## src/rtl/cpu_pio_pkg.sv

```systemverilog
// Shared constants for the cpu_pio_out register block.
package cpu_pio_pkg;

    localparam int unsigned ADDR_W = 3;
    localparam int unsigned BUS_W  = 32;

    localparam logic [ADDR_W-1:0] ADDR_DATA       = 3'd0;
    localparam logic [ADDR_W-1:0] ADDR_SET        = 3'd1;
    localparam logic [ADDR_W-1:0] ADDR_CLEAR      = 3'd2;
    localparam logic [ADDR_W-1:0] ADDR_TOGGLE     = 3'd3;
    localparam logic [ADDR_W-1:0] ADDR_BLINK_MASK = 3'd4;
    localparam logic [ADDR_W-1:0] ADDR_PERIOD     = 3'd5;
    localparam logic [ADDR_W-1:0] ADDR_PHASE      = 3'd6;

    localparam logic [BUS_W-1:0] READ_ZERO = 32'h0000_0000;

endpackage

```

## src/rtl/cpu_pio_blink_timer.sv

```systemverilog
// Blink half-period counter and phase bit. The phase flips every period+1
// cycles; period==0 parks the timer, and a period write restarts it.
module cpu_pio_blink_timer #(
    parameter int unsigned PERIOD_W = 24
) (
    input  logic                clk,
    input  logic                reset,
    input  logic [PERIOD_W-1:0] period,
    input  logic                period_wr,
    output logic                phase,
    output logic                phase_next_c
);

    logic [PERIOD_W-1:0] cnt_q, cnt_d;
    logic                phase_q, phase_d;

    // Next count/phase; a period write overrides counting and toggling.
    always_comb begin
        cnt_d   = cnt_q;
        phase_d = phase_q;
        if (period_wr) begin
            cnt_d   = '0;
            phase_d = 1'b0;
        end else if (period == '0) begin
            cnt_d   = '0;
            phase_d = 1'b0;
        end else if (cnt_q == period) begin
            cnt_d   = '0;
            phase_d = ~phase_q;
        end else begin
            cnt_d = cnt_q + PERIOD_W'(1);
        end
    end

    // Timer state register.
    always_ff @(posedge clk) begin
        if (reset) begin
            cnt_q   <= '0;
            phase_q <= 1'b0;
        end else begin
            cnt_q   <= cnt_d;
            phase_q <= phase_d;
        end
    end

    assign phase        = phase_q;
    assign phase_next_c = phase_d;

endmodule

```

## src/rtl/cpu_pio_out.sv

```systemverilog
// Avalon-MM parallel output port with SET/CLEAR/TOGGLE aliases.
// Optional per-channel blinking is built in when CPU_PIO_OUT_BLINK_EN is defined.
module cpu_pio_out
    import cpu_pio_pkg::*;
#(
    parameter int unsigned     WIDTH       = 3,
    parameter logic [WIDTH-1:0] RESET_VALUE = '0,
    parameter int unsigned     PERIOD_W    = 24
) (
    input  logic              clk,
    input  logic              reset,
    input  logic [ADDR_W-1:0] address,
    input  logic              chipselect,
    input  logic              write_n,
    input  logic [BUS_W-1:0]  writedata,
    output logic [BUS_W-1:0]  readdata,
    output logic [WIDTH-1:0]  out_port
);

    if (WIDTH < 1 || WIDTH > 32) begin : g_bad_width
        $error("cpu_pio_out: WIDTH out of range 1..32");
    end
    if (PERIOD_W < 1 || PERIOD_W > 32) begin : g_bad_period_w
        $error("cpu_pio_out: PERIOD_W out of range 1..32");
    end

    logic             wr_c;
    logic [WIDTH-1:0] wd_c;
    logic [WIDTH-1:0] data_q, data_d;
    logic [WIDTH-1:0] out_port_q, out_port_d;
    logic             unused_writedata_c;

    assign wr_c               = chipselect & ~write_n;
    assign wd_c               = writedata[WIDTH-1:0];
    assign unused_writedata_c = ^writedata;

    // DATA next value from direct write or bit-wise alias writes.
    always_comb begin
        data_d = data_q;
        if (wr_c) begin
            case (address)
                ADDR_DATA:   data_d = wd_c;
                ADDR_SET:    data_d = data_q | wd_c;
                ADDR_CLEAR:  data_d = data_q & ~wd_c;
                ADDR_TOGGLE: data_d = data_q ^ wd_c;
                default:     data_d = data_q;
            endcase
        end
    end

`ifdef CPU_PIO_OUT_BLINK_EN
    logic [WIDTH-1:0]    mask_q, mask_d;
    logic [PERIOD_W-1:0] period_q, period_d;
    logic                period_wr_c;
    logic                phase_q;
    logic                phase_next_c;

    // BLINK_MASK and PERIOD register writes.
    always_comb begin
        mask_d      = mask_q;
        period_d    = period_q;
        period_wr_c = 1'b0;
        if (wr_c && address == ADDR_BLINK_MASK) begin
            mask_d = wd_c;
        end
        if (wr_c && address == ADDR_PERIOD) begin
            period_d    = writedata[PERIOD_W-1:0];
            period_wr_c = 1'b1;
        end
    end

    cpu_pio_blink_timer #(
        .PERIOD_W (PERIOD_W)
    ) u_blink_timer (
        .clk          (clk),
        .reset        (reset),
        .period       (period_q),
        .period_wr    (period_wr_c),
        .phase        (phase_q),
        .phase_next_c (phase_next_c)
    );

    // Output uses next-state values so it lines up with the register contents.
    always_comb begin
        out_port_d = data_d & ~(mask_d & {WIDTH{phase_next_c}});
    end

    // Blink configuration registers.
    always_ff @(posedge clk) begin
        if (reset) begin
            mask_q   <= '0;
            period_q <= '0;
        end else begin
            mask_q   <= mask_d;
            period_q <= period_d;
        end
    end
`else
    // Without blinking the output simply mirrors DATA.
    always_comb begin
        out_port_d = data_d;
    end
`endif

    // DATA and output registers; reset wins over a same-cycle write.
    always_ff @(posedge clk) begin
        if (reset) begin
            data_q     <= RESET_VALUE;
            out_port_q <= RESET_VALUE;
        end else begin
            data_q     <= data_d;
            out_port_q <= out_port_d;
        end
    end

    // Zero-wait-state read mux; write-only and reserved addresses read zero.
    always_comb begin
        readdata = READ_ZERO;
        case (address)
            ADDR_DATA:       readdata = BUS_W'(data_q);
`ifdef CPU_PIO_OUT_BLINK_EN
            ADDR_BLINK_MASK: readdata = BUS_W'(mask_q);
            ADDR_PERIOD:     readdata = BUS_W'(period_q);
            ADDR_PHASE:      readdata = BUS_W'(phase_q);
`endif
            default:         readdata = READ_ZERO;
        endcase
    end

    assign out_port = out_port_q;

endmodule

```

## config.mk

```make
export PLATFORM = ihp-sg13g2
export DESIGN_NAME = cpu_pio_out
export DESIGN_NICKNAME = d
export VERILOG_FILES = /design/src/rtl/cpu_pio_pkg.sv /design/src/rtl/cpu_pio_blink_timer.sv /design/src/rtl/cpu_pio_out.sv
export SDC_FILE = /design/constraint.sdc
export NUM_CORES = 1
export LEC_CHECK = 0
export BUFFER_PORTS_ARGS = -buffer_cell sg13g2_buf_2
export CAP_MARGIN = 20
export CORE_AREA = 18 18 81 84
export CTS_BUF_LIST = sg13g2_buf_8
export DETAILED_ROUTE_END_ITERATION = 8
export DIE_AREA = 0 0 99 102
export SETUP_SLACK_MARGIN = 0.2
export SYNTH_ARGS = -nofsm -noshare
export SYNTH_HDL_FRONTEND = slang
export SYNTH_SLANG_ARGS = --single-unit
```

## constraint.sdc

```tcl
create_clock -name clk -period 1.6 [get_ports clk]
set_clock_uncertainty 0.1 [all_clocks]
set_input_delay 0.16 -clock clk [delete_from_list [all_inputs] [get_ports clk]]
set_output_delay 0.16 -clock clk [all_outputs]
set_load 0.02 [all_outputs]
```

## ihp-sg13g2_excerpts/config.mk

```make
# Some lines of ihp-sg13g2/config.mk
# The design's config.mk overrides what is set with ?=.
export DONT_USE_CELLS += \
sg13g2_lgcp_1 \
sg13g2_sighold \
sg13g2_slgcp_1 \
sg13g2_dfrbp_2
export CORE_MARGIN ?= 17.5
export PLACE_DENSITY ?= 0.65
export MIN_ROUTING_LAYER    ?= Metal2
export MAX_ROUTING_LAYER    ?= Metal5
```

## ihp-sg13g2_excerpts/tech.lef

```lef
# Some lines of ihp-sg13g2/lef/sg13g2_tech.lef
LAYER Metal1
  TYPE ROUTING ;
  DIRECTION HORIZONTAL ;
  PITCH 0.42 ;
  WIDTH 0.16 ;
END Metal1
LAYER Metal2
  TYPE ROUTING ;
  DIRECTION VERTICAL ;
  PITCH 0.48 ;
  WIDTH 0.20 ;
END Metal2
LAYER Metal3
  TYPE ROUTING ;
  DIRECTION HORIZONTAL ;
  PITCH 0.42 ;
  WIDTH 0.20 ;
END Metal3
LAYER Metal4
  TYPE ROUTING ;
  DIRECTION VERTICAL ;
  PITCH 0.48 ;
  WIDTH 0.20 ;
END Metal4
LAYER Metal5
  TYPE ROUTING ;
  DIRECTION HORIZONTAL ;
  PITCH 0.42 ;
  WIDTH 0.20 ;
END Metal5
# Some lines of ihp-sg13g2/lef/sg13g2_stdcell.lef
SITE CoreSite
  CLASS CORE ;
  SIZE 0.48 BY 3.78 ;
END CoreSite
```

## ihp-sg13g2_excerpts/setRC.tcl

```tcl
# Some lines of ihp-sg13g2/setRC.tcl
# Resistance in kohm and capacitance in pF, per um of wire. Final timing uses extracted values instead.
set_layer_rc -layer Metal2 -resistance 2.53519E-03 -capacitance 1.69121E-04
set_layer_rc -layer Metal3 -resistance 1.54329E-03 -capacitance 1.82832E-04
set_layer_rc -layer Metal4 -resistance 6.31424E-04 -capacitance 1.66454E-04
set_layer_rc -layer Metal5 -resistance 6.84051E-04 -capacitance 8.57431E-05
set_wire_rc -signal -resistance 2.07259E-03 -capacitance 1.73072E-04
set_wire_rc -clock -resistance 2.48603E-03 -capacitance 1.44812E-04
```

## ihp-sg13g2_excerpts/cells.lib

```liberty
/* Parts of the Liberty data used for synthesis and timing (excerpt, values as in the source).
   Cells: for some kinds of gate, the type with the most total area after synthesis of the first
   run. It also covers part of the worst setup path after layout of the first run. Delay tables are
   given for some arcs of that path. The other tables are samples, cut to their first index points.
   Other cells, attributes and tables are omitted. */
/* ihp-sg13g2/lib/sg13g2_stdcell_typ_1p20V_25C.lib */
library (sg13g2_stdcell_typ_1p20V_25C) {
  delay_model : table_lookup;
  capacitive_load_unit (1,pf);
  leakage_power_unit : "1pW";
  time_unit : "1ns";
  voltage_unit : "1V";
  nom_temperature : 25;
  nom_voltage : 1.2;
  operating_conditions (sg13g2_stdcell_typ_1p20V_25C) {
    process : 1;
    temperature : 25;
    voltage : 1.2;
  }
  power_lut_template (POWER_7x7ds1) {
    variable_1 : input_transition_time;
    variable_2 : total_output_net_capacitance;
  }
  lu_table_template (TIMING_DELAY_7x7ds1) {
    variable_1 : input_net_transition;
    variable_2 : total_output_net_capacitance;
  }
  cell (sg13g2_and2_1) {
    area : 9.072;
    cell_leakage_power : 137.61;
    pin (X) {
      direction : "output";
      function : "(A*B)";
      timing () {
        related_pin : "B";
        timing_sense : positive_unate;
        timing_type : combinational;
        cell_rise (TIMING_DELAY_7x7ds1) {
          index_1 ("0.0186, 0.0966, 0.174, 0.3294, 0.6408, 1.263, 2.5074");
          index_2 ("0.001, 0.0234, 0.039, 0.0648, 0.108, 0.18, 0.3");
          values ( \
            "0.0708644, 0.139707, 0.183297, 0.254913, 0.374553, 0.573992, 0.906072", \
            "0.101782, 0.171414, 0.21506, 0.286705, 0.406499, 0.60576, 0.938076", \
            "0.12286, 0.19369, 0.237393, 0.309169, 0.428788, 0.628273, 0.960245", \
            "0.153264, 0.226618, 0.270243, 0.341977, 0.461873, 0.661303, 0.993491", \
            "0.194895, 0.275986, 0.319144, 0.390797, 0.510158, 0.709518, 1.04161", \
            "0.249501, 0.343695, 0.388548, 0.460117, 0.57928, 0.778562, 1.11102", \
            "0.321032, 0.436225, 0.485923, 0.559083, 0.679413, 0.879465, 1.2122" \
          );
        }
      }
    }
    pin (A) {
      direction : "input";
      capacitance : 0.00254256;
      rise_capacitance : 0.00254437;
      fall_capacitance : 0.00254074;
    }
    pin (B) {
      direction : "input";
      capacitance : 0.00253612;
      rise_capacitance : 0.0025895;
      fall_capacitance : 0.00248274;
    }
  }
  cell (sg13g2_buf_1) {
    area : 7.2576;
    cell_leakage_power : 110.317;
    pin (X) {
      direction : "output";
      function : "A";
      internal_power () {
        related_pin : "A";
        rise_power (POWER_7x7ds1) {
          index_1 ("0.0186, 0.0966");
          index_2 ("0.001, 0.0234");
          values ( \
            "0.00571442, 0.00612442", \
            "0.00544305, 0.00577911" \
          );
        }
      }
    }
    pin (A) {
      direction : "input";
      capacitance : 0.00226339;
      rise_capacitance : 0.00229273;
      fall_capacitance : 0.00223405;
    }
  }
  cell (sg13g2_buf_2) {
    area : 9.072;
    pin (X) {
      direction : "output";
      function : "A";
      timing () {
        related_pin : "A";
        timing_sense : positive_unate;
        timing_type : combinational;
        cell_fall (TIMING_DELAY_7x7ds1) {
          index_1 ("0.0186, 0.0966, 0.174, 0.3294, 0.6408, 1.263, 2.5074");
          index_2 ("0.001, 0.0468, 0.078, 0.1296, 0.216, 0.36, 0.6");
          values ( \
            "0.0610477, 0.122568, 0.157706, 0.215185, 0.311077, 0.470558, 0.736255", \
            "0.0973287, 0.160149, 0.195372, 0.252816, 0.348678, 0.508213, 0.773823", \
            "0.121182, 0.185907, 0.221283, 0.278717, 0.374545, 0.533945, 0.799671", \
            "0.154834, 0.224317, 0.259635, 0.317004, 0.4127, 0.572011, 0.837483", \
            "0.200369, 0.278554, 0.314848, 0.371552, 0.466412, 0.625818, 0.890958", \
            "0.25536, 0.348347, 0.386094, 0.442896, 0.537948, 0.696205, 0.961124", \
            "0.323575, 0.436744, 0.478766, 0.539276, 0.635419, 0.794093, 1.05872" \
          );
        }
      }
    }
    pin (A) {
      direction : "input";
      capacitance : 0.00261926;
      rise_capacitance : 0.002663;
      fall_capacitance : 0.00257552;
    }
  }
  cell (sg13g2_dfrbpq_1) {
    area : 48.9888;
    cell_leakage_power : 510.516;
    pin (Q) {
      direction : "output";
      function : "IQ";
    }
    pin (CLK) {
      direction : "input";
      capacitance : 0.00276968;
      rise_capacitance : 0.00296935;
      fall_capacitance : 0.00253673;
    }
    pin (D) {
      direction : "input";
      capacitance : 0.00141962;
      rise_capacitance : 0.00140953;
      fall_capacitance : 0.00142972;
    }
    pin (RESET_B) {
      direction : "input";
      capacitance : 0.00508666;
      rise_capacitance : 0.00509659;
      fall_capacitance : 0.00507838;
    }
    ff (IQ,IQN) {
      clear : "RESET_B'";
      clocked_on : "CLK";
      next_state : "D";
    }
  }
  cell (sg13g2_nand4_1) {
    area : 10.8864;
    cell_leakage_power : 91.5718;
    pin (Y) {
      direction : "output";
      function : "!(A*B*C*D)";
    }
    pin (A) {
      direction : "input";
      capacitance : 0.00287103;
      rise_capacitance : 0.00290247;
      fall_capacitance : 0.00283958;
    }
    pin (B) {
      direction : "input";
      capacitance : 0.00301034;
      rise_capacitance : 0.00310698;
      fall_capacitance : 0.00291369;
    }
    pin (C) {
      direction : "input";
      capacitance : 0.00302907;
      rise_capacitance : 0.00313842;
      fall_capacitance : 0.00291972;
    }
    pin (D) {
      direction : "input";
      capacitance : 0.00299934;
      rise_capacitance : 0.00312127;
      fall_capacitance : 0.00287742;
    }
  }
  cell (sg13g2_nor3_1) {
    area : 9.072;
    pin (Y) {
      direction : "output";
      function : "!(A+B+C)";
      timing () {
        related_pin : "B";
        timing_sense : negative_unate;
        timing_type : combinational;
        cell_rise (TIMING_DELAY_7x7ds1) {
          index_1 ("0.0186, 0.0966, 0.174, 0.3294, 0.6408, 1.263, 2.5074");
          index_2 ("0.001, 0.0234, 0.039, 0.0648, 0.108, 0.18, 0.3");
          values ( \
            "0.0713288, 0.270165, 0.406929, 0.632144, 1.00944, 1.63824, 2.68612", \
            "0.0964829, 0.298894, 0.436026, 0.66196, 1.03993, 1.66866, 2.71678", \
            "0.112423, 0.325133, 0.462346, 0.688677, 1.06671, 1.69619, 2.74478", \
            "0.133441, 0.375226, 0.51581, 0.743072, 1.12124, 1.75103, 2.80035", \
            "0.161297, 0.45986, 0.614888, 0.851935, 1.23404, 1.86441, 2.91316", \
            "0.203621, 0.587076, 0.772111, 1.03961, 1.44614, 2.08793, 3.13766", \
            "0.268895, 0.768212, 1.00489, 1.33168, 1.80298, 2.50073, 3.58586" \
          );
        }
      }
    }
    pin (A) {
      direction : "input";
      capacitance : 0.00301098;
      rise_capacitance : 0.00297013;
      fall_capacitance : 0.00305182;
    }
    pin (B) {
      direction : "input";
      capacitance : 0.00302226;
      rise_capacitance : 0.00301265;
      fall_capacitance : 0.00303188;
    }
    pin (C) {
      direction : "input";
      capacitance : 0.00289876;
      rise_capacitance : 0.00297618;
      fall_capacitance : 0.00282134;
    }
  }
}
```

* Use of the excerpt's cells after synthesis of the first run *
instances and area
  library cell      number  area of all instances (µm²)
  buf_1             29      210.5
  dfrbpq_1          3       147.0
  nand4_1           9       98.0
  and2_1            9       81.6
  nor3_1            1       9.1
  other types (10)  27      263.0
  all cells         78      809.1

* Slew, load and delay along the final worst setup path of the first run *
Loads are pin plus wire capacitance. Wire resistance can move a delay away from a plain table lookup.

start of the path
  kind = input port to output port
  input arrival = 0.1600 ns

arcs
  library cell  arc     edges         wire delay to the input (ns)  slew at the input (ns)  output load (pF)  cell delay (ns)  arrival at the output (ns)
  buf_2         A to X  fall to fall  0.0000                        0.0001                  0.0307            0.0919           0.2520
  nor3_1        B to Y  fall to rise  0.0005                        0.0585                  0.0136            0.1970           0.4495
  and2_1        B to X  rise to rise  0.0003                        0.2012                  0.0039            0.1374           0.5872
  buf_2         A to X  rise to rise  0.0000                        0.0337                  0.0240            0.0985           0.6857

at the end point
  data arrival time = 0.6860 ns
  data required time = 1.3400 ns
  path slack = 0.6540 ns

==> results of run 1 <==
## layer usage
layer   part of all wire  track usage  vias up
Metal2              0.49       0.0686      181
Metal5                 0            0        -
Metal3              0.51       0.0557        0
Metal1                 -            -      245
Metal4                 0            0        0
## area by class of cell
type	instances	area share
clock buffers	3	0.0689
clock inverters	1	0.00530
inverters	1	0.00530
multi-input cells	42	0.398
flip-flops and latches	3	0.143
tie cells	32	0.226
repair buffers	18	0.154
## worst register-to-register path: stages (launching register included)
cell and delay [ns]:
dfrbpq_1 0.21, and2_1 0.09, a22oi_1 0.09, nand4_1 0.13
## Yosys cell counts, drive strengths merged
| master | count | area share |
|---|---|---|
| buf | 30 | 0.29 |
| and2 | 9 | 0.10 |
| nand4 | 9 | 0.12 |
| nor2b | 9 | 0.10 |
| nor2 | 5 | 0.049 |
| a21o | 3 | 0.047 |
| a22oi | 3 | 0.040 |
| dfrbpq | 3 | 0.18 |
| nand2b | 3 | 0.034 |
| inv | 1 | 0.0067 |
| nor3 | 1 | 0.011 |
| tiehi | 1 | 0.0090 |
| tielo | 1 | 0.0090 |
## power by group through the flow
stage	combinational (W)	sequential [W]	clock (W)
2_1_floorplan	0.0000647	0.000118	0
3_3_place_gp	0.0000727	0.000116	0
3_5_place_dp	0.0000739	0.000116	0
4_1_cts	0.0000739	0.000116	0.000176
5_1_grt	0.0000852	0.000117	0.000187
6_report	0.0000777	0.000115	0.000174
## final timing paths
kind / from / to / slack (ns) / cells past startpoint
max reg2reg: out_port[1]$_SDFFE_PP0P_ / out_port[1]$_SDFFE_PP0P_ / 0.85 / 3
min reg2reg: out_port[2]$_SDFFE_PP0P_ / out_port[2]$_SDFFE_PP0P_ / 0.35 / 3
min: chipselect / out_port[0]$_SDFFE_PP0P_ / 0.19 / 3
max: address[1] / readdata[2] / 0.65 / 4
## per-stage QoR
stage          total power (W)  setup slack, ns  cells
2_1_floorplan         0.000183            0.875    108
3_3_place_gp          0.000189            0.628     96
3_5_place_dp          0.000190            0.626     96
4_1_cts               0.000366            0.626    100
5_1_grt               0.000389            0.546    100
6_report              0.000367            0.654    100
## kinds of logic (layout without fill, tap and decap cells)
family / count (synthesis) / in the layout
AND/OR/NAND/NOR: 36 / 36
buffers and inverters: 31 / 23
AO/OA/AOI/OAI: 6 / 6
flip-flops: 3 / 3
other: 2 / 32
==> reports/summary.txt, run 1 <==
Clock sink count -> 3
Critical Path Start Type -> input port
Max-cap violations -> 0
Sw Pwr -> 0.0000948 W
Max Slew Vio Count -> 0
FF+latch count, synth -> 3
Drt initial violations -> 49
Final hold vios -> 0
Die width -> 99 µm
Clock Power Share -> 0.474
Vias in the first global route -> 501
Xor and xnor fraction of the mapped netlist area -> 0
CORE AREA -> 0.00401 mm²
Unique masters post-synth -> 15
FP Rows -> 17
Drt total wl -> 2.14 mm
Syn avg cell area -> 10.4 µm²
Gate count of the mapped netlist -> 78
Setup Fix Bufs, Post-CTS -> 0
Layout Utilization -> 0.256
Simple-gate share of the synthesized area -> 0.417
Initial Utilization -> 0.202
Worst path most repeated cell -> buf_2
Multiplexer area fraction after synthesis -> 0
Design area -> 0.00103 mm²
GRT overflow -> 0
Die footprint -> 0.0101 mm²
Crit share post-route -> 0.591
Io pins -> 74
Die Ht -> 102 µm
Fraction of layout cells with a size suffix above 1 -> 0.190
WL/cell -> 21.4 µm
CP top delay family -> simple AND/OR/NAND/NOR gates
Arr. time, crit path -> 0.69 ns
Seq pwr share -> 0.314
Clock-pin slew on the worst setup and hold paths -> 0.02 ns
Crit end category -> output pin
Status -> finished, final reports clean
Bufs and invs on worst path -> 2
Largest register FFs -> 3
Root Driver -> buf_8
Largest family of logic cells by synthesized area -> simple AND/OR/NAND/NOR gates
Hold_ws -> 0.192 ns
CTS tree -> done
Logic pwr share -> 0.212
Metal3 wire length -> 1.08 mm
DRT Pass-1 Iters -> 4
Critical-path cell list -> buf_2 > nor3_1 > and2_1 > buf_2
Metal2 WL -> 1.06 mm
F_max -> 1060 MHz
Placed Area -> 951 µm²
Setup Viol. Count Final -> 0
Max stage delay on crit path -> 0.20 ns
Max Root-Sink Buffers -> 2
Syn-to-layout area delta -> 26.9%
Pwr dens -> 357 mW/mm²
DP Wirelength -> 1.89 mm
Internal power -> 0.000272 W
Synthesis Warnings -> 1
Total Routing Usage GR -> 0.0309
Latest clock arrival within the worst-skew pair -> 0.12 ns
Maximum vdd drop -> 418 µV
Max-fanout violation count -> 0
Count of buffers from port buffering -> 15
Hold WC Path Type -> input port to flop
FF/Latch Area -> 147 µm²
First-pass GRT wire length -> 3.28 mm
Vias per inst -> 4.26
Diodes inserted -> 0
Post-route minimum period -> 0.946 ns
Initial antenna violation count -> 0
Setup TNS -> 0 ns
GP Congestion -> 0.542
WP data required -> 1.34 ns
Normalized max-slew margin -> 0.920
Post-cts resize count -> 0
DRC Markers -> 0
Vias after detailed routing -> 426
Synth Cell Area -> 809 µm²
CTS HTree Levels -> 1
RSZ-0062 raised after global routing -> false
Post-synthesis compound-gate area fraction -> 0.0873
Final #Nets -> 140
Worst-margin pin slew -> 0.201 ns
Multi-input combinational cell area -> 408 µm²
CTS Hold Buffers Added -> 0
Sw frac -> 0.258
Metal4 wire length -> 0 µm
Crit Path Max Fanout -> 8
Sequential element share of the synthesized area -> 0.182
Leak Pwr -> 188 nW
Num CTS Buffers -> 3
FILL cells -> 292
Slowest cell on the critical path -> nor3_1
Critical setup path kind -> input port to output pin
Commonest non-fill, non-tap cell in the layout -> tielo
Routed Antenna Nets -> 0
Tap Count -> 0
Largest net degree at the start of global routing -> 9
Most frequent cells in the layout -> tielo, buf_2, and2_1, nor2b_1, nand4_1
(Power assumes the default switching activity.)
==> inputs of run 2 (changes only) <==
Clock period 1.6 ns to 0.92 ns, I/O delays scaled along.
==> run 2 against run 1 <==
  * Die area unchanged
  * Largest cell class unchanged
  * Flip-flop and latch count unchanged
  * Highest routed layer is now Metal4
  * Final area up 8.8%
  * Clock power up 74%
  * Via count up 4.2%
  * Routed wire length up 4.9%
  * Sequential share of layout area down 0.67 points
  * Largest power group unchanged
  * Register-to-register slack worse by 0.63 ns
==> reports/summary.txt, run 2 (synthesized netlist as in run 1, its figures left out) <==
FP Rows -> 17
Max Slew Vio Count -> 0
Crit share post-route -> 0.780
Layout Utilization -> 0.279
Vias in the first global route -> 516
CTS HTree Levels -> 1
Io pins -> 74
Vias after detailed routing -> 444
Metal2 usage -> 0.0701
Drt initial violations -> 33
Metal2 WL -> 1.14 mm
Max-cap violations -> 0
WP data required -> 0.73 ns
CORE AREA -> 0.00401 mm²
CTS Hold Buffers Added -> 0
Metal4 wire length -> 20 µm
Grt peak-use layer -> Metal2
Largest net degree at the start of global routing -> 9
Fraction of layout cells with a size suffix above 1 -> 0.255
CTS tree -> done
Crit Path Max Fanout -> 6
Critical setup path kind -> flop to output pin
Critical-path cell list -> and2_1 > buf_8
Max Root-Sink Buffers -> 2
WL/cell -> 22.0 µm
Max-fanout violation count -> 0
DP Wirelength -> 1.97 mm
Metal4 usage -> 0
Maximum vdd drop -> 2050 µV
Sw Pwr -> 0.000168 W
Pwr dens -> 586 mW/mm²
DRC Markers -> 0
Initial antenna violation count -> 0
Commonest non-fill, non-tap cell in the layout -> tielo
Logic pwr share -> 0.227
Worst-margin pin slew -> 0.131 ns
Seq pwr share -> 0.312
Die width -> 99 µm
Diodes inserted -> 0
Max stage delay on crit path -> 0.21 ns
Vias per inst -> 4.35
Total Routing Usage GR -> 0.0307
Status -> finished, final reports clean
Arr. time, crit path -> 0.53 ns
Initial Utilization -> 0.202
Setup Fix Bufs, Post-CTS -> 0
Clock sink count -> 3
Setup Viol. Count Final -> 0
GP Congestion -> 0.570
Syn-to-layout area delta -> 38.1%
Setup TNS -> 0 ns
Drt total wl -> 2.25 mm
Most frequent cells in the layout -> tielo, buf_2, and2_1, nor2b_1, nand4_1
Die Ht -> 102 µm
Leak Pwr -> 186 nW
Internal power -> 0.000486 W
RSZ-0062 raised after global routing -> true
Die footprint -> 0.0101 mm²
Largest register FFs -> 3
Tap Count -> 0
Root Driver -> buf_8
Slowest cell on the critical path -> dfrbpq_2
Crit end category -> output pin
Final #Nets -> 142
Clock-pin slew on the worst setup and hold paths -> 0.02 ns
F_max -> 1390 MHz
Critical Path Start Type -> flop
Metal3 wire length -> 1.09 mm
Final hold vios -> 0
Count of buffers from port buffering -> 15
Clock Power Share -> 0.462
Routed Antenna Nets -> 0
Num CTS Buffers -> 3
DRT Pass-1 Iters -> 4
Metal3 track demand over resource -> 0.0539
Normalized max-slew margin -> 0.948
Sw frac -> 0.257
Hold WC Path Type -> input port to flop
GRT overflow -> 0
Post-route minimum period -> 0.718 ns
Latest clock arrival within the worst-skew pair -> 0.12 ns
First-pass GRT wire length -> 3.30 mm
## run 2: path summary, 6_finish.rpt
kind | cells past startpoint | end | from | slack (ns)
setup reg to reg | 3 | out_port[2]$_SDFFE_PP0P_ | out_port[2]$_SDFFE_PP0P_ | 0.22
hold reg to reg | 3 | out_port[1]$_SDFFE_PP0P_ | out_port[1]$_SDFFE_PP0P_ | 0.34
hold / removal | 3 | out_port[0]$_SDFFE_PP0P_ | chipselect | 0.16
setup / recovery | 2 | readdata[2] | out_port[2]$_SDFFE_PP0P_ | 0.20
## run 2: layout make-up
class	count	area (µm²)
clock buffer	3	70.8
timing repair buffer	20	236
multi-input combinational	42	415
fill	286	2890
clock inverter	1	5.44
inverter	1	5.44
tie	32	232
sequential	3	152
## run 2: worst max-delay path: cells and delay by family, from the launching register on
family | cells | cell delay [ns]
buf+inv | 1 | 0.08
simple gates | 1 | 0.12
flops | 1 | 0.21
## run 2: timing repair
| item | in CTS | in global routing |
|---|---|---|
| resized for setup | 1 | 7 |
| gates cloned | 0 | 0 |
| endpoints found under the setup margin | 5 | 6 |
| pin swaps | 2 | 4 |
## run 2: stage by stage
step           instances  setup WS [ns]  hold WS (ns)  total power [W]  instance area [µm²]
5_1_grt              102          0.156         0.173         0.000686                 1120
3_3_place_gp          98          0.100         0.270         0.000334                  971
2_1_floorplan        108          0.233         0.145         0.000320                 1030
3_5_place_dp          98         0.0791         0.274         0.000337                  971
6_report             102          0.202         0.164         0.000655                 1120
4_1_cts              102          0.203         0.153         0.000644                 1050
## run 2: layer usage
metal	vias up	share of wire
Metal1	250	-
Metal2	187	0.51
Metal3	7	0.48
Metal4	0	0.0089
Metal5	-	0
## run 2: power groups by stage
stage	Sequential, W	Combinational (W)	Clock, W
2_1_floorplan	0.000208	0.000113	0
3_3_place_gp	0.000205	0.000129	0
6_report	0.000204	0.000148	0.000302
4_1_cts	0.000204	0.000133	0.000307
3_5_place_dp	0.000205	0.000132	0
5_1_grt	0.000206	0.000162	0.000317
==> inputs of run 3 (changes only) <==
Clock period 0.92 ns to 0.8 ns, I/O delays scaled along.
==> run 3 against run 2 <==
  * Sequential share of layout area decreased by 0.30 points
  * Sequential power increased by 15%
  * Setup slack got worse by 0.12 ns
  * Critical path type is now flop to flop
==> reports/summary.txt, run 3 (synthesized netlist as in run 1, its figures left out) <==
Final hold vios -> 0
Latest clock arrival within the worst-skew pair -> 0.12 ns
Sw frac -> 0.255
Post-route minimum period -> 0.714 ns
WL/cell -> 21.4 µm
Initial Utilization -> 0.202
Seq pwr share -> 0.307
Pre-CTS setup slack -> -0.00497 ns
Setup slack after layout -> 0.0860 ns
DRC Markers -> 0
Arr. time, crit path -> 0.59 ns
Setup Viol. Count Final -> 0
Clock sink count -> 3
WP data required -> 0.67 ns
CP top delay family -> flip-flops
CTS HTree Levels -> 1
Max Root-Sink Buffers -> 2
Bufs and invs on worst path -> 0
Crit end category -> flop
Levels on crit path -> 3
Count of buffers from port buffering -> 15
Internal power -> 0.000571 W
Design area -> 0.00114 mm²
Placed Area -> 985 µm²
Slowest cell on the critical path -> dfrbpq_2
Critical setup path kind -> flop to flop
Layout Utilization -> 0.285
Clock-pin slew on the worst setup and hold paths -> 0.02 ns
Routed Antenna Nets -> 0
Largest net degree at the start of global routing -> 9
Hold WC Path Type -> input port to flop
CORE AREA -> 0.00401 mm²
Max-cap violations -> 0
GP Congestion -> 0.549
Tap Count -> 0
Syn-to-layout area delta -> 41.3%
Clock Power Share -> 0.452
Io pins -> 74
GRT overflow -> 0
Metal3 wire length -> 1.13 mm
Normalized max-slew margin -> 0.945
Die Ht -> 102 µm
Most frequent cells in the layout -> tielo, buf_2, and2_1, nor2b_1, nand4_1
FP Rows -> 17
Die width -> 99 µm
Status -> finished, final reports clean
Largest register FFs -> 3
Pwr dens -> 670 mW/mm²
R2r worst-path depth -> 3
Critical Path Start Type -> flop
Logic pwr share -> 0.241
Worst Hold Depth -> 3
Maximum vdd drop -> 920 µV
CTS Hold Buffers Added -> 0
Vias per inst -> 4.34
F_max -> 1400 MHz
Metal2 WL -> 1.10 mm
Commonest non-fill, non-tap cell in the layout -> tielo
Initial antenna violation count -> 0
Root Driver -> buf_8
Post-route insts no fill -> 106
Drt initial violations -> 33
Worst-margin pin slew -> 0.137 ns
Post-Place Cells -> 100
Diodes inserted -> 0
Total Routing Usage GR -> 0.0326
RSZ-0062 raised after global routing -> true
Final #Nets -> 146
Num CTS Buffers -> 3
Leak Pwr -> 183 nW
CTS tree -> done
Critical-path cell list -> and2_1 > a22oi_1 > nand4_1
Drt total wl -> 2.27 mm
Fraction of layout cells with a size suffix above 1 -> 0.226
Crit share post-route -> 0.892
Setup TNS -> 0 ns
Max stage delay on crit path -> 0.20 ns
Sw Pwr -> 0.000196 W
Max-fanout violation count -> 0
DRT Pass-1 Iters -> 4
Vias in the first global route -> 502
Vias after detailed routing -> 460
Crit Path Max Fanout -> 6
Metal4 wire length -> 48 µm
Die footprint -> 0.0101 mm²
Max Slew Vio Count -> 0
First-pass GRT wire length -> 3.44 mm
DP Wirelength -> 2.00 mm
-- run 3: timing repair --
action	4_1_cts	5_1_grt
setup buffers	1	1
pin swaps	1	0
endpoints found under the setup margin	9	9
gates resized for setup	3	3
-- run 3: through the flow --
step | hold slack (ns) | total power, W
after global routing | 0.197 | 0.000808
after global placement | 0.269 | 0.000386
after CTS | 0.169 | 0.000756
after detailed placement | 0.278 | 0.000390
after floorplan | 0.133 | 0.000369
final | 0.165 | 0.000766
-- run 3: worst min-delay path, stage by stage --
cell and delay (ns):
buf_2 0.10, nand4_1 0.05, nand4_1 0.10
-- run 3: path summary, 6_finish.rpt --
path	start	to	slack, ns
worst max register to register	out_port[1]$_SDFFE_PP0P_	out_port[1]$_SDFFE_PP0P_	0.09
worst min register to register	out_port[0]$_SDFFE_PP0P_	out_port[0]$_SDFFE_PP0P_	0.35
worst min-delay path	chipselect	out_port[2]$_SDFFE_PP0P_	0.17
worst max-delay path	out_port[1]$_SDFFE_PP0P_	out_port[1]$_SDFFE_PP0P_	0.09
-- run 3: routing by layer --
layer / part of all wire / GRT usage / vias up
Metal5: 0 / 0 / -
Metal4: 0.021 / 0 / 0
Metal3: 0.50 / 0.0569 / 13
Metal2: 0.48 / 0.0752 / 190
Metal1: - / - / 257
-- run 3: power groups by stage --
stage          registers, W  logic (W)  clock network [W]
6_report           0.000235   0.000185           0.000347
5_1_grt            0.000237   0.000202           0.000369
4_1_cts            0.000235   0.000168           0.000352
3_5_place_dp       0.000236   0.000154                  0
3_3_place_gp       0.000235   0.000151                  0
2_1_floorplan      0.000239   0.000130                  0
-- run 3: final cells by class --
class / count / area [µm²]
Clock inverter: 1 / 5.44
Fill cell: 294 / 2870
Sequential cell: 3 / 152
Timing Repair Buffer: 24 / 261
Inverter: 1 / 5.44
Tie cell: 32 / 232
Multi-Input combinational cell: 42 / 415
Clock buffer: 3 / 70.8
